The PDK used here is ASAP7 with modified .lib files: the timing, capacitance and power values were changed, while the .lef, .gds and wire RC files are unchanged. All results below are for the modified .lib, and differ from what the original PDK gives.

[config.mk]
export PLATFORM = asap7
export DESIGN_NAME = alkloop
export DESIGN_NICKNAME = d
export VERILOG_FILES = /design/src/rtl/alkloop.sv
export SDC_FILE = /design/constraint.sdc
export NUM_CORES = 1
export LEC_CHECK = 0
export ABC_AREA = 1
export BUFFER_PORTS_ARGS = -buffer_cell BUFx4_ASAP7_75t_R
export CAP_MARGIN = 15
export CORE_MARGIN = 1.5
export CORE_UTILIZATION = 61
export CORNER = WC
export CTS_CLUSTER_SIZE = 28
export DETAILED_ROUTE_END_ITERATION = 7
export PLACE_DENSITY = 0.84
export SETUP_SLACK_MARGIN = 10.0
export SYNTH_ARGS = -nofsm -noshare
export SYNTH_HDL_FRONTEND = slang
export SYNTH_SLANG_ARGS = --single-unit
export WC_NLDM_LIB_FILES = /design/modified/asap7sc7p5t_AO_RVT_SS_nldm_211120.lib /design/modified/asap7sc7p5t_INVBUF_RVT_SS_nldm_220122.lib /design/modified/asap7sc7p5t_OA_RVT_SS_nldm_211120.lib /design/modified/asap7sc7p5t_SIMPLE_RVT_SS_nldm_211120.lib /design/modified/asap7sc7p5t_SEQ_RVT_SS_nldm_220123.lib
[constraint.sdc]
# times in ps, capacitances in fF
create_clock -name clk_h -period 585 [get_ports clk_h]
set_clock_uncertainty 5 [all_clocks]
set_input_delay 117 -clock clk_h [delete_from_list [all_inputs] [get_ports clk_h]]
set_output_delay 117 -clock clk_h [all_outputs]
set_load 1 [all_outputs]
[src/rtl/alkloop.sv]
// ALK multiply/divide step-loop controller: sequences MUL/DIV/DIVDBL/REM iterations and owns
// the LOOPF/ALUSO flags. Optional abort input enabled by defining ALKLOOP_ABORT_EN.
module alkloop #(
    parameter int unsigned CNT_W     = 6,
    parameter int unsigned MAX_STEPS = 32
) (
    input  logic             clk_h,
    input  logic             reset_h,
    input  logic             ustep_en_h,
    input  logic             loop_start_h,
    input  logic [CNT_W-1:0] loop_cnt_ld_h,
    input  logic             alpctl_mul_l,
    input  logic             alpctl_div_l,
    input  logic             alpctl_divdbl_l,
    input  logic             alpctl_rem_l,
    input  logic             alu_sout_shl_h,
    input  logic             q_sout_shr_h,
    input  logic             c32_out_h,
`ifdef ALKLOOP_ABORT_EN
    input  logic             loop_abort_h,
`endif
    output logic             loopf_h,
    output logic             aluso_h,
    output logic             loop_busy_h,
    output logic             loop_last_h,
    output logic             loop_done_h
);

    typedef enum logic [1:0] {StIdle, StRun, StFix, StDone} state_e;
    typedef enum logic [2:0] {ModeNone, ModeShift, ModeMul, ModeDiv, ModeDivDbl, ModeRem} mode_e;

    localparam logic [CNT_W-1:0] MaxLd = CNT_W'(MAX_STEPS);
    localparam logic [CNT_W-1:0] One   = CNT_W'(1);

    state_e           state_q, state_d;
    mode_e            mode_q, mode_d, start_mode;
    logic [CNT_W-1:0] cnt_q, cnt_d, ld_clamped;
    logic             loopf_q, loopf_d;
    logic             aluso_q, aluso_d;
    logic             busy_q, busy_d;
    logic             last_q, last_d;
    logic             done_q, done_d;
    logic             abort_req;

`ifdef ALKLOOP_ABORT_EN
    assign abort_req = loop_abort_h;
`else
    assign abort_req = 1'b0;
`endif

    assign ld_clamped = (loop_cnt_ld_h > MaxLd) ? MaxLd : loop_cnt_ld_h;

    always_comb begin
        start_mode = ModeShift;
        if (!alpctl_mul_l) begin
            start_mode = ModeMul;
        end else if (!alpctl_div_l) begin
            start_mode = ModeDiv;
        end else if (!alpctl_divdbl_l) begin
            start_mode = ModeDivDbl;
        end else if (!alpctl_rem_l) begin
            start_mode = ModeRem;
        end
    end

    always_comb begin
        state_d = state_q;
        mode_d  = mode_q;
        cnt_d   = cnt_q;
        loopf_d = loopf_q;
        aluso_d = aluso_q;
        if (ustep_en_h) begin
            unique case (state_q)
                StIdle: begin
                    if (loop_start_h) begin
                        mode_d  = start_mode;
                        cnt_d   = ld_clamped;
                        aluso_d = 1'b0;
                        loopf_d = (start_mode == ModeMul) ? q_sout_shr_h : 1'b0;
                        state_d = (ld_clamped == '0) ? StDone : StRun;
                    end
                end
                StRun: begin
                    if (abort_req) begin
                        state_d = StIdle;
                        cnt_d   = '0;
                        loopf_d = 1'b0;
                        aluso_d = 1'b0;
                    end else begin
                        if (cnt_q != '0) begin
                            cnt_d = cnt_q - One;
                        end
                        aluso_d = alu_sout_shl_h;
                        unique case (mode_q)
                            ModeMul:                       loopf_d = q_sout_shr_h;
                            ModeDiv, ModeDivDbl, ModeRem:  loopf_d = c32_out_h;
                            default:                       loopf_d = 1'b0;
                        endcase
                        // cnt==0 here is unreachable; treated like the final step so it can't stick
                        if (cnt_q <= One) begin
                            state_d = (mode_q == ModeDivDbl || mode_q == ModeRem) ? StFix : StDone;
                        end
                    end
                end
                StFix: begin
                    if (abort_req) begin
                        state_d = StIdle;
                        cnt_d   = '0;
                        loopf_d = 1'b0;
                        aluso_d = 1'b0;
                    end else begin
                        loopf_d = c32_out_h;
                        state_d = StDone;
                    end
                end
                StDone: state_d = StIdle;
                default: state_d = StIdle;
            endcase
        end
        busy_d = (state_d == StRun) || (state_d == StFix);
        last_d = (state_d == StRun) && (cnt_d == One);
        done_d = (state_d == StDone);
    end

    always_ff @(posedge clk_h) begin
        if (reset_h) begin
            state_q <= StIdle;
            mode_q  <= ModeNone;
            cnt_q   <= '0;
            loopf_q <= 1'b0;
            aluso_q <= 1'b0;
            busy_q  <= 1'b0;
            last_q  <= 1'b0;
            done_q  <= 1'b0;
        end else begin
            state_q <= state_d;
            mode_q  <= mode_d;
            cnt_q   <= cnt_d;
            loopf_q <= loopf_d;
            aluso_q <= aluso_d;
            busy_q  <= busy_d;
            last_q  <= last_d;
            done_q  <= done_d;
        end
    end

    assign loopf_h     = loopf_q;
    assign aluso_h     = aluso_q;
    assign loop_busy_h = busy_q;
    assign loop_last_h = last_q;
    assign loop_done_h = done_q;

endmodule

[asap7_excerpts/config.mk]
# Excerpt of asap7/config.mk
# A value set with ?= is a default, which the design's own settings replace.
export DONT_USE_CELLS          = *x1p*_ASAP7* *xp*_ASAP7*
export DONT_USE_CELLS          += SDF* ICG*
export PLACE_DENSITY ?= 0.60
export MIN_ROUTING_LAYER       ?= M2
export MIN_CLK_ROUTING_LAYER   ?= M4
export MAX_ROUTING_LAYER       ?= M7
[asap7_excerpts/tech.lef]
# Excerpt of asap7/lef/asap7_tech_1x_201209.lef
LAYER M2
  TYPE ROUTING ;
  DIRECTION HORIZONTAL ;
  WIDTH 0.018 ;
  PITCH 0.045 0.036 ;
END M2
LAYER M3
  TYPE ROUTING ;
  DIRECTION VERTICAL ;
  PITCH 0.036 ;
  WIDTH 0.018 ;
END M3
LAYER M4
  TYPE ROUTING ;
  DIRECTION HORIZONTAL ;
  PITCH 0.048 ;
  WIDTH 0.024 ;
END M4
LAYER M5
  TYPE ROUTING ;
  DIRECTION VERTICAL ;
  PITCH 0.048 ;
  WIDTH 0.024 ;
END M5
LAYER M6
  TYPE ROUTING ;
  DIRECTION HORIZONTAL ;
  PITCH 0.064 ;
  WIDTH 0.032 ;
END M6
LAYER M7
  TYPE ROUTING ;
  DIRECTION VERTICAL ;
  PITCH 0.064 ;
  WIDTH 0.032 ;
  TYPE ROUTING ;
  DIRECTION VERTICAL ;
END M7
# Excerpt of asap7/lef/asap7sc7p5t_28_R_1x_220121a.lef
SITE asap7sc7p5t
  CLASS CORE ;
  SIZE 0.054 BY 0.270 ;
END asap7sc7p5t
[asap7_excerpts/setRC.tcl]
# Excerpt of asap7/setRC.tcl
# kohm/um and fF/um, for estimates until the routed wires are extracted.
set_layer_rc -layer M2 -resistance 4.62311E-02 -capacitance 1.84542E-01
set_layer_rc -layer M3 -resistance 3.63251E-02 -capacitance 1.53955E-01
set_layer_rc -layer M4 -resistance 2.03083E-02 -capacitance 1.89434E-01
set_layer_rc -layer M5 -resistance 1.93005E-02 -capacitance 1.71593E-01
set_layer_rc -layer M6 -resistance 1.18619E-02 -capacitance 1.76146E-01
set_layer_rc -layer M7 -resistance 1.25311E-02 -capacitance 1.47030E-01
set_wire_rc -signal -resistance 3.23151E-02 -capacitance 1.73323E-01
set_wire_rc -clock -resistance 5.13971E-02 -capacitance 1.44549E-01
[asap7_excerpts/modified/cells.lib]
/* modified .lib (not the original values) */
/* Excerpt of the modified library that the flow read. It holds, for a selection of cell families,
   the type with the most total area after synthesis of run 1. It also covers part of the worst
   setup path after synthesis of run 1. Delay tables are given for some arcs of that path, cut to
   the rows and columns near its slews and loads. The other tables are samples, cut to their first
   index points. Units and nominal conditions, the same in each file, are given once. Everything
   else is left out. */
/* /design/modified/asap7sc7p5t_AO_RVT_SS_nldm_211120.lib (modified) */
library (asap7sc7p5t_AO_RVT_SS_nldm_211120) {
  delay_model : table_lookup;
  capacitive_load_unit (1,ff);
  leakage_power_unit : "1pW";
  time_unit : "1ps";
  voltage_unit : "1V";
  input_threshold_pct_fall : 50;
  input_threshold_pct_rise : 50;
  nom_voltage : 0.63;
  output_threshold_pct_fall : 50;
  output_threshold_pct_rise : 50;
  slew_lower_threshold_pct_fall : 10;
  slew_lower_threshold_pct_rise : 10;
  slew_upper_threshold_pct_fall : 90;
  slew_upper_threshold_pct_rise : 90;
  lu_table_template (delay_template_7x7_x1) {
    variable_1 : input_net_transition;
    variable_2 : total_output_net_capacitance;
  }
  cell (AO21x1_ASAP7_75t_R) {
    area : 0.08748;
    leakage_power () {
      value : 3111.36;
    }
    pin (Y) {
      direction : output;
      function : "(A1 * A2) + (B)";
      max_capacitance : 46.08;
      timing () {
        related_pin : "A1";
        timing_sense : positive_unate;
        timing_type : combinational;
        cell_rise (delay_template_7x7_x1) {
          index_1 ("5, 10, 20");
          index_2 ("0.72, 1.44");
          values ( \
            "25.021, 30.3453", \
            "26.3014, 31.6289", \
            "28.7779, 34.0706" \
          );
        }
      }
    }
    pin (A1) {
      direction : input;
      capacitance : 0.571102;
    }
    pin (A2) {
      direction : input;
      capacitance : 0.58636;
    }
    pin (B) {
      direction : input;
      capacitance : 0.587347;
    }
  }
}
/* /design/modified/asap7sc7p5t_INVBUF_RVT_SS_nldm_220122.lib (modified) */
library (asap7sc7p5t_INVBUF_RVT_SS_nldm_211120) {
  lu_table_template (delay_template_7x7_x1) {
    variable_1 : input_net_transition;
    variable_2 : total_output_net_capacitance;
  }
  cell (BUFx6f_ASAP7_75t_R) {
    area : 0.1458;
    leakage_power () {
      value : 11315.4;
    }
    pin (Y) {
      direction : output;
      function : "A";
      max_capacitance : 184.32;
      timing () {
        related_pin : "A";
        timing_sense : positive_unate;
        timing_type : combinational;
        cell_rise (delay_template_7x7_x1) {
          index_1 ("5, 10");
          index_2 ("2.88, 5.76");
          values ( \
            "14.1681, 16.7817", \
            "15.4804, 18.1385" \
          );
        }
      }
    }
    pin (A) {
      direction : input;
      capacitance : 1.06328;
    }
  }
  cell (INVx1_ASAP7_75t_R) {
    area : 0.04374;
    leakage_power () {
      value : 1060.74;
    }
    pin (Y) {
      direction : output;
      function : "!A";
      max_capacitance : 46.08;
      timing () {
        related_pin : "A";
        timing_sense : negative_unate;
        timing_type : combinational;
        cell_fall (delay_template_7x7_x1) {
          index_1 ("10, 20");
          index_2 ("0.72, 1.44");
          values ( \
            "9.33581, 12.5318", \
            "12.3888, 16.0548" \
          );
        }
      }
    }
    pin (A) {
      direction : input;
      capacitance : 0.555615;
    }
  }
}
/* /design/modified/asap7sc7p5t_OA_RVT_SS_nldm_211120.lib (modified) */
library (asap7sc7p5t_OA_RVT_SS_nldm_211120) {
  lu_table_template (delay_template_7x7_x1) {
    variable_1 : input_net_transition;
    variable_2 : total_output_net_capacitance;
  }
  power_lut_template (power_template_7x7_x1) {
    variable_1 : input_transition_time;
    variable_2 : total_output_net_capacitance;
  }
  cell (OAI21x1_ASAP7_75t_R) {
    area : 0.11664;
    leakage_power () {
      value : 3417.49;
    }
    pin (Y) {
      direction : output;
      function : "(!A1 * !A2) + (!B)";
      max_capacitance : 46.08;
      timing () {
        related_pin : "A2";
        timing_sense : negative_unate;
        timing_type : combinational;
        cell_rise (delay_template_7x7_x1) {
          index_1 ("5, 10");
          index_2 ("2.88, 5.76");
          values ( \
            "21.8898, 35.7725", \
            "22.9496, 36.8377" \
          );
        }
      }
      internal_power () {
        related_pin : "B";
        when : "(!A1 * A2)";
        rise_power (power_template_7x7_x1) {
          index_1 ("5, 10");
          index_2 ("0.72, 1.44, 2.88");
          values ( \
            "0.377454, 0.382177, 0.386321", \
            "0.370745, 0.375457, 0.382139" \
          );
        }
      }
    }
    pin (A1) {
      direction : input;
      capacitance : 0.925416;
    }
    pin (A2) {
      direction : input;
      capacitance : 0.78693;
    }
    pin (B) {
      direction : input;
      capacitance : 1.0508;
    }
  }
}
/* /design/modified/asap7sc7p5t_SIMPLE_RVT_SS_nldm_211120.lib (modified) */
library (asap7sc7p5t_SIMPLE_RVT_SS_nldm_211120) {
  lu_table_template (delay_template_7x7_x1) {
    variable_1 : input_net_transition;
    variable_2 : total_output_net_capacitance;
  }
  power_lut_template (power_template_7x7_x1) {
    variable_1 : input_transition_time;
    variable_2 : total_output_net_capacitance;
  }
  cell (AND2x2_ASAP7_75t_R) {
    area : 0.08748;
    leakage_power () {
      value : 4178.15;
    }
    pin (Y) {
      direction : output;
      function : "(A * B)";
      max_capacitance : 92.16;
      timing () {
        related_pin : "B";
        timing_sense : positive_unate;
        timing_type : combinational;
        cell_fall (delay_template_7x7_x1) {
          index_1 ("10, 20, 40");
          index_2 ("1.44, 2.88");
          values ( \
            "22.2987, 25.7791", \
            "24.9444, 28.423", \
            "30.2733, 33.6881" \
          );
        }
      }
    }
    pin (A) {
      direction : input;
      capacitance : 0.411696;
    }
    pin (B) {
      direction : input;
      capacitance : 0.451157;
    }
  }
  cell (NAND2x1_ASAP7_75t_R) {
    area : 0.08748;
    leakage_power () {
      value : 1907.21;
    }
    pin (Y) {
      direction : output;
      function : "(!A) + (!B)";
      max_capacitance : 46.08;
    }
    pin (A) {
      direction : input;
      capacitance : 1.06363;
    }
    pin (B) {
      direction : input;
      capacitance : 1.06311;
    }
  }
  cell (NAND2x2_ASAP7_75t_R) {
    area : 0.1458;
    pin (Y) {
      direction : output;
      function : "(!A) + (!B)";
      max_capacitance : 92.16;
      timing () {
        related_pin : "A";
        timing_sense : negative_unate;
        timing_type : combinational;
        cell_rise (delay_template_7x7_x1) {
          index_1 ("80, 160");
          index_2 ("2.88, 5.76");
          values ( \
            "46.8171, 60.0593", \
            "63.7, 81.7003" \
          );
        }
      }
    }
    pin (A) {
      direction : input;
      capacitance : 2.0599;
    }
    pin (B) {
      direction : input;
      capacitance : 2.19759;
    }
  }
  cell (NOR2x1_ASAP7_75t_R) {
    area : 0.08748;
    leakage_power () {
      value : 1609.51;
    }
    pin (Y) {
      direction : output;
      function : "(!A * !B)";
      max_capacitance : 46.08;
      internal_power () {
        related_pin : "B";
        rise_power (power_template_7x7_x1) {
          index_1 ("5, 10, 20");
          index_2 ("0.72, 1.44");
          values ( \
            "0.216666, 0.219819", \
            "0.210857, 0.214639", \
            "0.206171, 0.209248" \
          );
        }
      }
    }
    pin (A) {
      direction : input;
      capacitance : 1.05303;
    }
    pin (B) {
      direction : input;
      capacitance : 1.07033;
    }
  }
  cell (NOR3x1_ASAP7_75t_R) {
    area : 0.16038;
    pin (Y) {
      direction : output;
      function : "(!A * !B * !C)";
      max_capacitance : 46.08;
      timing () {
        related_pin : "A";
        timing_sense : negative_unate;
        timing_type : combinational;
        cell_fall (delay_template_7x7_x1) {
          index_1 ("40, 80, 160");
          index_2 ("0.72, 1.44, 2.88");
          values ( \
            "14.5502, 17.8035, 22.8872", \
            "19.7121, 24.1656, 31.1178", \
            "27.3975, 33.2817, 42.966" \
          );
        }
      }
    }
    pin (A) {
      direction : input;
      capacitance : 1.38505;
    }
    pin (B) {
      direction : input;
      capacitance : 1.3426;
    }
    pin (C) {
      direction : input;
      capacitance : 1.29207;
    }
  }
  cell (OR3x1_ASAP7_75t_R) {
    area : 0.08748;
    leakage_power () {
      value : 1766.56;
    }
    pin (Y) {
      direction : output;
      function : "(A) + (B) + (C)";
      max_capacitance : 46.08;
      timing () {
        related_pin : "A";
        timing_sense : positive_unate;
        timing_type : combinational;
        cell_rise (delay_template_7x7_x1) {
          index_1 ("5, 10");
          index_2 ("0.72, 1.44");
          values ( \
            "16.9407, 21.2324", \
            "18.4765, 22.7893" \
          );
        }
      }
    }
    pin (A) {
      direction : input;
      capacitance : 0.648031;
    }
    pin (B) {
      direction : input;
      capacitance : 0.602866;
    }
    pin (C) {
      direction : input;
      capacitance : 0.60348;
    }
  }
  cell (XOR2x2_ASAP7_75t_R) {
    area : 0.16038;
    leakage_power () {
      value : 6155.16;
    }
    pin (Y) {
      direction : output;
      function : "(A * !B) + (!A * B)";
      max_capacitance : 92.16;
      timing () {
        related_pin : "A";
        timing_sense : positive_unate;
        timing_type : combinational;
        when : "!B";
        cell_rise (delay_template_7x7_x1) {
          index_1 ("5, 10");
          index_2 ("1.44, 2.88");
          values ( \
            "27.8611, 33.0108", \
            "29.0896, 34.2283" \
          );
        }
      }
    }
    pin (A) {
      direction : input;
      capacitance : 1.03365;
    }
    pin (B) {
      direction : input;
      capacitance : 1.09941;
    }
  }
}
/* /design/modified/asap7sc7p5t_SEQ_RVT_SS_nldm_220123.lib (modified) */
library (asap7sc7p5t_SEQ_RVT_SS_nldm_220123) {
  lu_table_template (delay_template_7x7) {
    variable_1 : input_net_transition;
    variable_2 : total_output_net_capacitance;
  }
  power_lut_template (passive_power_template_7x1) {
    variable_1 : input_transition_time;
  }
  cell (DFFHQNx1_ASAP7_75t_R) {
    area : 0.2916;
    leakage_power () {
      value : 4029.75;
    }
    pin (QN) {
      direction : output;
      function : "IQN";
      max_capacitance : 46.08;
      timing () {
        related_pin : "CLK";
        timing_sense : non_unate;
        timing_type : rising_edge;
        cell_fall (delay_template_7x7) {
          index_1 ("5, 10");
          index_2 ("2.88, 5.76");
          values ( \
            "94.8459, 114.837", \
            "96.7587, 116.756" \
          );
        }
      }
    }
    pin (CLK) {
      direction : input;
      capacitance : 0.56723;
      internal_power () {
        when : "(!D * !QN)";
        fall_power (passive_power_template_7x1) {
          index_1 ("5, 10");
          values ( \
            "0.861987, 0.85797" \
          );
        }
      }
    }
    pin (D) {
      direction : input;
      capacitance : 0.666402;
    }
    ff (IQN,IQNN) {
      clocked_on : "CLK";
      next_state : "!D";
    }
  }
}
The following results are with the modified .lib, not the original.
; ---- The excerpt's cells in the synthesized netlist of run 1
[synth_cell_usage]
columns = cell_type, count, area_um2
row1 = DFFHQNx1, 16, 4.666
row2 = NOR2x1, 22, 1.925
row3 = OAI21x1, 15, 1.750
row4 = AND2x2, 15, 1.312
row5 = NOR3x1, 8, 1.283
row6 = INVx1, 24, 1.050
row7 = AO21x1, 6, 0.525
row8 = NAND2x1, 6, 0.525
row9 = XOR2x2, 2, 0.321
row10 = BUFx6f, 2, 0.292
row11 = NAND2x2, 1, 0.146
row12 = OR3x1, 1, 0.087
row13 = types not in the excerpt (13), 36, 3.514
row14 = total, 154, 17.394

; ---- Cell delays on the worst setup path before layout of run 1
; Ideal clock, no wire load.
[synth_path_start]
path_kind = flip-flop to flip-flop
launch_clk_at_ps = 0.0
[synth_path_arcs]
columns = cell_type, pins, edge_in_out, in_slew_ps, load_cap_fF, cell_delay_ps
row1 = DFFHQNx1, CLK -> QN, rise -> fall, 0.0, 5.27, 109.6
row2 = NAND2x2, A -> Y, fall -> rise, 81.0, 5.18, 57.6
row3 = NOR3x1, A -> Y, rise -> fall, 66.3, 2.07, 24.8
row4 = AND2x2, B -> Y, fall -> fall, 26.8, 0.79, 25.2
row5 = OAI21x1, A2 -> Y, fall -> rise, 9.2, 3.01, 23.4
row6 = OAI21x1, B -> Y, rise -> fall, 41.7, 1.29, 19.0
row7 = NOR3x1, C -> Y, fall -> rise, 20.4, 0.56, 13.4
row8 = INVx1, A -> Y, rise -> fall, 14.2, 1.05, 12.2
row9 = NOR2x1, A -> Y, fall -> rise, 13.4, 0.67, 10.4
[synth_capture]
arrival_time_ps = 295.5
required_time_ps = 550.4
setup_slack_ps = 255.0

The following results are with the modified .lib, not the original.
==> results of run 1 <==
-- power breakdown --
part,leakage (nW),switching [W],internal [W],total [W]
logic,364,0.0000114,0.0000133,0.0000251
registers,54.1,0.00000165,0.0000527,0.0000544
clock network,5.66,0.00000924,0.00000427,0.0000135
-- state kept, by name (all words and copies together), names as in the netlist --
register / flops
aluso_h: 1
cnt_q: 6
loop_busy_h: 1
loop_done_h: 1
loop_last_h: 1
loopf_h: 1
mode_q: 3
state_q: 2
-- final cells by class --
type	instances	area, um2	area share (%)
Clock buffer	3	0.2187	1.085
Inverter	27	1.225	6.078
Tap cell	38	1.108	5.499
Sequential cell	16	4.666	23.15
Multi-Input combinational cell	104	10.79	53.55
Timing Repair Buffer	21	2.143	10.64
-- per-layer routing --
metal  track usage, %  part of all wire [%]
M7                  0                     0
M3              12.13                    46
M6                  0                     0
M5              2.544                   5.2
M4              2.443                    12
M2              12.84                    35
-- worst min path at each step --
stage	startpoint	endpoint	cells past startpoint	slack, ps
finish	reset_h	loop_busy_h$_SDFF_PP0_	2	75
global route	reset_h	loop_busy_h$_SDFF_PP0_	2	74
CTS	reset_h	loop_busy_h$_SDFF_PP0_	2	76
detailed placement	loopf_h$_SDFFE_PP0P_	loopf_h$_SDFFE_PP0P_	2	96
global placement	loopf_h$_SDFFE_PP0P_	loopf_h$_SDFFE_PP0P_	2	95
floorplan	loopf_h$_SDFFE_PP0P_	loopf_h$_SDFFE_PP0P_	2	92
-- through the flow --
stage | area [um2] | total power [W] | setup WS (ps) | cells
after floorplan | 17.39 | 0.00007726 | 255.0 | 154
after global placement | 19.93 | 0.00008101 | 234.0 | 206
after detailed placement | 19.93 | 0.00008131 | 232.2 | 206
after CTS | 20.15 | 0.00009303 | 231.9 | 209
after global routing | 20.15 | 0.00009487 | 218.6 | 209
final | 20.15 | 0.00009300 | 230.5 | 209
-- cells in the final DEF, fill, tap and decap left out, types with 2 or more instances in the layout --
master,n
OA211x2,2
OA21x2,7
OAI21x1,15
AO21x1,6
AND2x2,15
BUFx2,3
INVx1,24
INVx2,3
XOR2x2,2
AND3x1,11
NOR3x1,8
BUFx4,21
NOR2x1,22
NAND2x1,6
AOI21x1,3
DFFHQNx1,16
-- logic make-up (layout without fill, tap and decap cells) --
family                 Yosys count  in the layout  synth area share [%]
AND/OR/NAND/NOR                 67             67                 38.14
AO/OA/AOI/OAI                   35             35                 22.05
buffers and inverters           34             51                 11.15
flip-flops                      16             16                 26.82
XOR/XNOR                         2              2                 1.844
==> run metrics, run 1 <==
run status=completed; Layout Nets=190; Final Max Slew Viols=0; vias in the first global route=1,248; Reg clk slew, reported paths=35 ps; PostCTS Resize Cnt=0; CTS H-tree lvls=1; Seq cells post-synth=16; internal reg-to-reg setup slack=231 ps; Top FF cell, synth=DFFHQNx1; Commonest cells post-synth=24 x INVx1, 22 x NOR2x1, 16 x DFFHQNx1; Post-CTS Hold Buffers=0; top cells by area in the synthesized netlist=DFFHQNx1 27%, NOR2x1 11%, OAI21x1 10%; post-synthesis cell count=154; Antenna Nets Post-Route=0; slowest CP cell=DFFHQNx1; CP endpoint kind=flop; worst-path cell chain=NAND2x2, NOR3x1, INVx1, OAI21x1, OAI22x1, XOR2x2, NOR2x1; Die Span Y=8.339 um; worst-skew pair later-pin latency=46 ps; Max-slew headroom=57.67%; Synth Warn #=1; Wirelength per Cell=1.565 um; Reg-to-Reg End=loop_busy_h$_SDFF_PP0_; Synth top area share=26.82%; worst slack on hold paths=75.38 ps; Setup crit start=cnt_q[2]$_SDFF_PP0_; final hold vios=0; Lkg Pwr=423.3 nW; initial drt markers=29; Peak VDD IR=3.012 mV; Port Buffer Count=21; Hold Crit Class=in -> reg; CTS buffer count=3; Setup TNS=0 ps; kind of critical path=reg -> reg; Rows=19; Die Wd=8.339 um; R2R depth=7; max cap viols=0; WL M2=116 um; fraction of layout cells with a size suffix above 1=32.75%; Core Area=27.15 um2; Critical Path Fanout Max=5; Avg Vias per Cell=6.024; Filler cells=164; routed wire length=327 um; unrepaired setup endpoints after global routing=false; Buf/Inv on CP=1; post-synthesis sequential area ratio=26.82%; asr flop ratio synth=0%; drc violations=0; first-pass GRT wire length=543 um; final period utilization=60.59%; Worst Setup Start Kind=flop; GRT Resource Usage Total=6.140%; most common cell in the netlist=INVx1; First-pass DRT Iterations=3; total die area=69.54 um2; Critical Path End=loop_busy_h$_SDFF_PP0_; Reg-to-Reg Start=cnt_q[2]$_SDFF_PP0_; Worst EP required=608 ps; M3 Wirelength=152 um; WP depth=7; syn nets=171; Sink Count=16; final setup violation count=0; Core Util, Final=74.22%; Clock Tree Buf Depth=2; Ports=22; largest net degree at the start of global routing=10; Layout Area Growth over Synthesis=15.84%; worst-margin pin slew=135.5 ps; CTS tree=built; Critical Path AT=377 ps; syn_area_per_cell=0.1129 um2; initial core utilization=64.07%; power density over the cells=4615 mW/mm2; final worst path period need=354.5 ps; max incr delay on CP=130 ps; root buffer cell=BUFx2; fmax=2821 MHz; vias=1,259; Top Family by Delay on Critical Path=flip-flops; cell area after synthesis=17.39 um2; Post-CTS Setup Inserts=0; Unique masters post-synth=25; M4 WL=40 um; GR Overflow Total=0; Final Wtd Congestion=0.5252; HPWL after DPL=273.6 um; cell taking the most area after synthesis=DFFHQNx1; antenna fix cells=0
Power figures use the tool's default switching activity.
==> run 2: changes to the inputs <==
- CORE_UTILIZATION: 61 -> 51
- PLACE_DENSITY: 0.84 -> 0.75
- clock period: 585 -> 320 ps (I/O delays scaled with it)
The following results are with the modified .lib, not the original.
==> run 2 against run 1 <==
Against the previous run: flip-flop and latch count unchanged; register-to-register slack got worse by 210 ps; wire length decreased by 1.5%; die area increased by 12%; final area increased by 7.1%; sequential power increased by 79%; critical path type unchanged; critical endpoint is now loop_last_h$_SDFF_PP0_.
==> run metrics, run 2 (synthesis results as in run 1) <==
GRT Resource Usage Total=5.312% (-0.83 points); internal reg-to-reg setup slack=18 ps (-212 ps); Layout Area Growth over Synthesis=24.06%; Reg clk slew, reported paths=38 ps (+3 ps); Post-CTS Hold Buffers=0 (unchanged); Core Area=32.76 um2 (+21%); CTS buffer count=3 (unchanged); Core Util, Final=65.87% (-8.4 points); Rows=21 (+2); vias in the first global route=1,252 (+0.32%); antenna fix cells=0 (unchanged); final worst path period need=301.9 ps (-52.56 ps); vias=1,287 (+2.2%); Worst EP required=346 ps (-262 ps); Max-slew headroom=75.54% (+18 points); final hold vios=0 (unchanged); Port Buffer Count=21 (unchanged); root buffer cell=BUFx2; power density over the cells=8546 mW/mm2 (+85%); fraction of layout cells with a size suffix above 1=38.25% (+5.5 points); Antenna Nets Post-Route=0 (unchanged); Lkg Pwr=485.9 nW (+15%); Wirelength per Cell=1.431 um (-8.5%); total die area=78.15 um2 (+12%); worst-skew pair later-pin latency=47 ps (about the same); final period utilization=94.34% (+34 points); Die Span Y=8.840 um (+6.0%); Post-Layout Cell Count=225 (+7.7%); Worst Setup Start Kind=flop; max cap viols=0 (unchanged); GR Overflow Total=0 (unchanged); Final Max Slew Viols=0 (unchanged); HPWL after DPL=270.5 um (-1.1%); max FFs per register=6 (unchanged); Critical Path Fanout Max=3 (-2); initial drt markers=5 (-83%); Setup TNS=0 ps (unchanged); Final Wtd Congestion=0.4915 (-6.4%); most frequent cells in the layout=24 x INVx1, 22 x NOR2x1, 21 x BUFx4; initial core utilization=53.09% (-11 points); Clock Tree Buf Depth=2 (unchanged); largest net degree at the start of global routing=10 (unchanged); Avg Vias per Cell=5.720 (-5.0%); routed wire length=322 um (-1.5%); worst-margin pin slew=78.26 ps (-57.21 ps); top flop regs=cnt_q: 6 flops, mode_q: 3 flops, state_q: 2 flops; Most flops, register=cnt_q; Peak VDD IR=6.341 mV (+110%); unrepaired setup endpoints after global routing=true; Sink Count=16 (unchanged); CP endpoint kind=flop; final setup violation count=0 (unchanged); Die Wd=8.840 um (+6.0%); DP Cell Count=217 (+5.3%); Layout Nets=201 (+5.8%); leading cell type in the layout, fill and taps excluded=INVx1; run status=completed; Pwr Total=0.0001844 W (+98%); Ports=22 (unchanged); Setup WS post-layout=18.10 ps (-212.4 ps); dpl ws=11.51 ps (-220.7 ps); CTS tree=built; CTS H-tree lvls=1 (unchanged); fmax=3312 MHz (+17%); first-pass GRT wire length=534 um (-1.7%); drc violations=0 (unchanged); First-pass DRT Iterations=2 (-1); Hold Crit Class=in -> reg; kind of critical path=reg -> reg; Critical Path AT=328 ps (-50 ps)
run 2: cell types whose count changed in the layout (fill, tap and decap cells not counted), sizes merged:
cell  delta
BUF     +12
run 2: power by group:
group	switching, W	internal (W)
combinational	0.0000230	0.0000273
sequential	0.00000144	0.0000962
clock	0.0000179	0.0000182
run 2: worst max-delay path: stages, from the launching register on:
cell	delay [ps]
DFFHQNx1	107
BUFx3	30
AND2x2	25
XOR2x2	44
NOR3x1	12
NOR2x1	11
OAI21x1	16
NOR3x1	11
INVx1	13
NOR2x1	11
run 2: final timing paths:
path | cells past startpoint | startpoint | endpoint
worst min-delay path | 2 | reset_h | loop_busy_h$_SDFF_PP0_
worst min register to register | 2 | loopf_h$_SDFFE_PP0P_ | loopf_h$_SDFFE_PP0P_
worst max-delay path | 9 | cnt_q[0]$_SDFF_PP0_ | loop_last_h$_SDFF_PP0_
worst max register to register | 9 | cnt_q[0]$_SDFF_PP0_ | loop_last_h$_SDFF_PP0_
run 2: repair_timing:
item	4_1_cts	5_1_grt
setup buffers	0	4
resized for setup	0	3
setup endpoints to repair	0	3
run 2: cell type report:
| cell class | instances | area, um2 |
|---|---|---|
| clock buffers | 4 | 0.4228 |
| well taps | 42 | 1.225 |
| fillers | 178 | 11.18 |
| inverters | 27 | 1.239 |
| multi-input cells | 104 | 10.86 |
| repair buffers | 32 | 3.164 |
| flip-flops and latches | 16 | 4.666 |
run 2: stage by stage:
step	hold slack, ps	cell area [um2]
finish	19.31	21.58
global route	18.58	21.58
CTS	19.13	21.14
detailed placement	79.44	20.72
global placement	79.89	20.72
floorplan	76.80	17.39
run 2: layer usage:
metal  track usage, %  wire, um  up-vias
M3              10.44       152       58
M5              1.792        12        0
M6                  0         0        0
M4              2.376        30       13
M1                  -         -      547
M7                  0         0        -
M2              11.25       127      669
==> run 3: changes to the inputs <==
- PLACE_DENSITY: 0.75 -> 0.88
The following results are with the modified .lib, not the original.
==> run 3 against run 2 <==
Against the previous run: final area rose by 0.74%; global-route usage rose by 0.46 points; highest routed layer unchanged; first-iteration DRC count rose to 2.6 times the previous value; worst hold slack improved by 0.71 ps; clock power rose by 1%; worst setup slack got worse by 6.3 ps; wire length rose by 9.9%; core utilization rose by 0.49 points.
==> run metrics, run 3 (synthesis results as in run 1) <==
top flop regs=cnt_q: 6 flops, mode_q: 3 flops, state_q: 2 flops; Max-slew headroom=74.41% (-1.1 points); slowest CP cell=DFFHQNx1; power density over the cells=8566 mW/mm2 (+0.23%); Worst EP required=345 ps (about the same); Avg Vias per Cell=6.167 (+7.8%); largest net degree at the start of global routing=10 (unchanged); worst slack on hold paths=20.02 ps (+0.7092 ps); WHS Endpoint=loop_busy_h$_SDFF_PP0_; total die area=78.15 um2 (unchanged); initial core utilization=53.09% (unchanged); GR Overflow Total=0 (unchanged); Layout Nets=203 (+1.0%); Final Max Slew Viols=0 (unchanged); Reg-to-Reg Start=state_q[1]$_SDFF_PP0_; Reg-to-Reg End=mode_q[2]$_SDFFE_PP0P_; routed wire length=354 um (+9.9%); antenna fix cells=0 (unchanged); Buf/Inv on CP=2 (unchanged); final setup violation count=0 (unchanged); max incr delay on CP=102 ps (-5 ps); CP endpoint kind=flop; final worst path period need=308.2 ps (+6.304 ps); GRT Resource Usage Total=5.768% (+0.46 points); Ports=22 (unchanged); internal reg-to-reg setup slack=12 ps (-6 ps); vias=1,400 (+8.8%); Wirelength per Cell=1.559 um (+9.0%); max FFs per register=6 (unchanged); worst-skew pair later-pin latency=47 ps (about the same); fmax=3245 MHz (-2.0%); Worst Setup Start Kind=flop; most frequent cells in the layout=24 x INVx1, 22 x NOR2x1, 21 x BUFx4; Peak VDD IR=8.063 mV (+27%); root buffer cell=BUFx2; kind of critical path=reg -> reg; first-pass GRT wire length=588 um (+10%); worst-path cell chain=BUFx3, AND2x4, AND3x1, AND3x1, INVx1, AO21x1, AOI21x1; Core Util, Final=66.36% (+0.49 points); unrepaired setup endpoints after global routing=true; fraction of layout cells with a size suffix above 1=38.38% (+0.13 points); Top Family by Delay on Critical Path=flip-flops; Core Area=32.76 um2 (unchanged); Lkg Pwr=492.1 nW (+1.3%); Worst Hold Launch=reset_h; Rows=21 (unchanged); Most flops, register=cnt_q; Critical Path Fanout Max=4 (+1); Hold Crit Class=in -> reg; final period utilization=96.31% (+2.0 points); Top cell by count, worst path=AND3x1; max cap viols=0 (unchanged); Antenna Nets Post-Route=0 (unchanged); HPWL after DPL=288.6 um (+6.7%); final hold vios=0 (unchanged); Setup TNS=0 ps (unchanged); R2R depth=7 (-2); Critical Path AT=333 ps (+5 ps); worst-margin pin slew=81.88 ps (+3.621 ps); leading cell type in the layout, fill and taps excluded=INVx1; drc violations=0 (unchanged); initial drt markers=13 (+8); Die Span Y=8.840 um (unchanged); Sink Count=16 (unchanged); Filler cells=163 (-8.4%); Reg clk slew, reported paths=38 ps (about the same); hold path cells=2 (unchanged); Layout Area Growth over Synthesis=24.98%; Final Wtd Congestion=0.4880 (-0.71%); run status=completed; CTS H-tree lvls=1 (unchanged); CTS buffer count=3 (unchanged); First-pass DRT Iterations=2 (unchanged); Die Wd=8.840 um (unchanged); CTS tree=built; Port Buffer Count=21 (unchanged); vias in the first global route=1,298 (+3.7%); Clock Tree Buf Depth=2 (unchanged)
run 3: final cells by class:
class / instances / area, um2 / area share [%]
Inverter: 27 / 1.239 / 5.701
Timing Repair Buffer: 34 / 3.339 / 15.36
Multi-Input combinational cell: 104 / 10.85 / 49.90
Clock buffer: 4 / 0.4228 / 1.945
Tap cell: 42 / 1.225 / 5.634
Sequential cell: 16 / 4.666 / 21.46
run 3: metal layers:
metal | vias up | routed length (um) | global-route usage [%]
M7 | - | 0 | 0
M6 | 0 | 0 | 0
M5 | 0 | 17 | 2.334
M4 | 13 | 39 | 1.267
M3 | 92 | 168 | 11.40
M2 | 744 | 128 | 12.95
M1 | 551 | - | -
run 3: how the worst max path moves through the flow:
stage / from / endpoint / slack [ps] / cells after the start
finish: state_q[1]$_SDFF_PP0_ / mode_q[2]$_SDFFE_PP0P_ / 12 / 7
global route: state_q[1]$_SDFF_PP0_ / loop_last_h$_SDFF_PP0_ / -0.2 / 8
CTS: state_q[1]$_SDFF_PP0_ / loop_last_h$_SDFF_PP0_ / 10 / 8
detailed placement: state_q[1]$_SDFF_PP0_ / loop_busy_h$_SDFF_PP0_ / 5 / 7
global placement: state_q[1]$_SDFF_PP0_ / loop_last_h$_SDFF_PP0_ / 12 / 9
floorplan: cnt_q[2]$_SDFF_PP0_ / loop_last_h$_SDFF_PP0_ / -8 / 8
run 3: report_power, final:
| part | internal (W) | switching [W] | leakage, nW |
|---|---|---|---|
| sequential | 0.0000961 | 0.00000162 | 54.1 |
| combinational | 0.0000278 | 0.0000237 | 424 |
| clock | 0.0000182 | 0.0000182 | 14.1 |
| total | 0.000142 | 0.0000436 | 492 |
run 3: timing repair:
action	CTS	global route
endpoints found under the setup margin	2	3
setup buffers	2	4
hold buffers	0	0
gates resized for setup	0	2
pin swaps	2	4
run 3: worst reg2reg max path, stage by stage (launching register included):
cell and delay [ps]:
DFFHQNx1 102, BUFx3 25, AND2x4 21, AND3x1 39
AND3x1 31, INVx1 12, AO21x1 37, AOI21x1 19
run 3: through the flow:
stage / total power (W) / instance area (um2) / worst slack [ps] / std cells
2_1_floorplan: 0.0001409 / 17.39 / -7.688 / 154
3_3_place_gp: 0.0001497 / 20.72 / 11.98 / 217
3_5_place_dp: 0.0001506 / 20.72 / 4.706 / 217
4_1_cts: 0.0001842 / 21.32 / 10.11 / 223
5_1_grt: 0.0001891 / 21.74 / -0.2016 / 227
6_report: 0.0001862 / 21.74 / 11.80 / 227
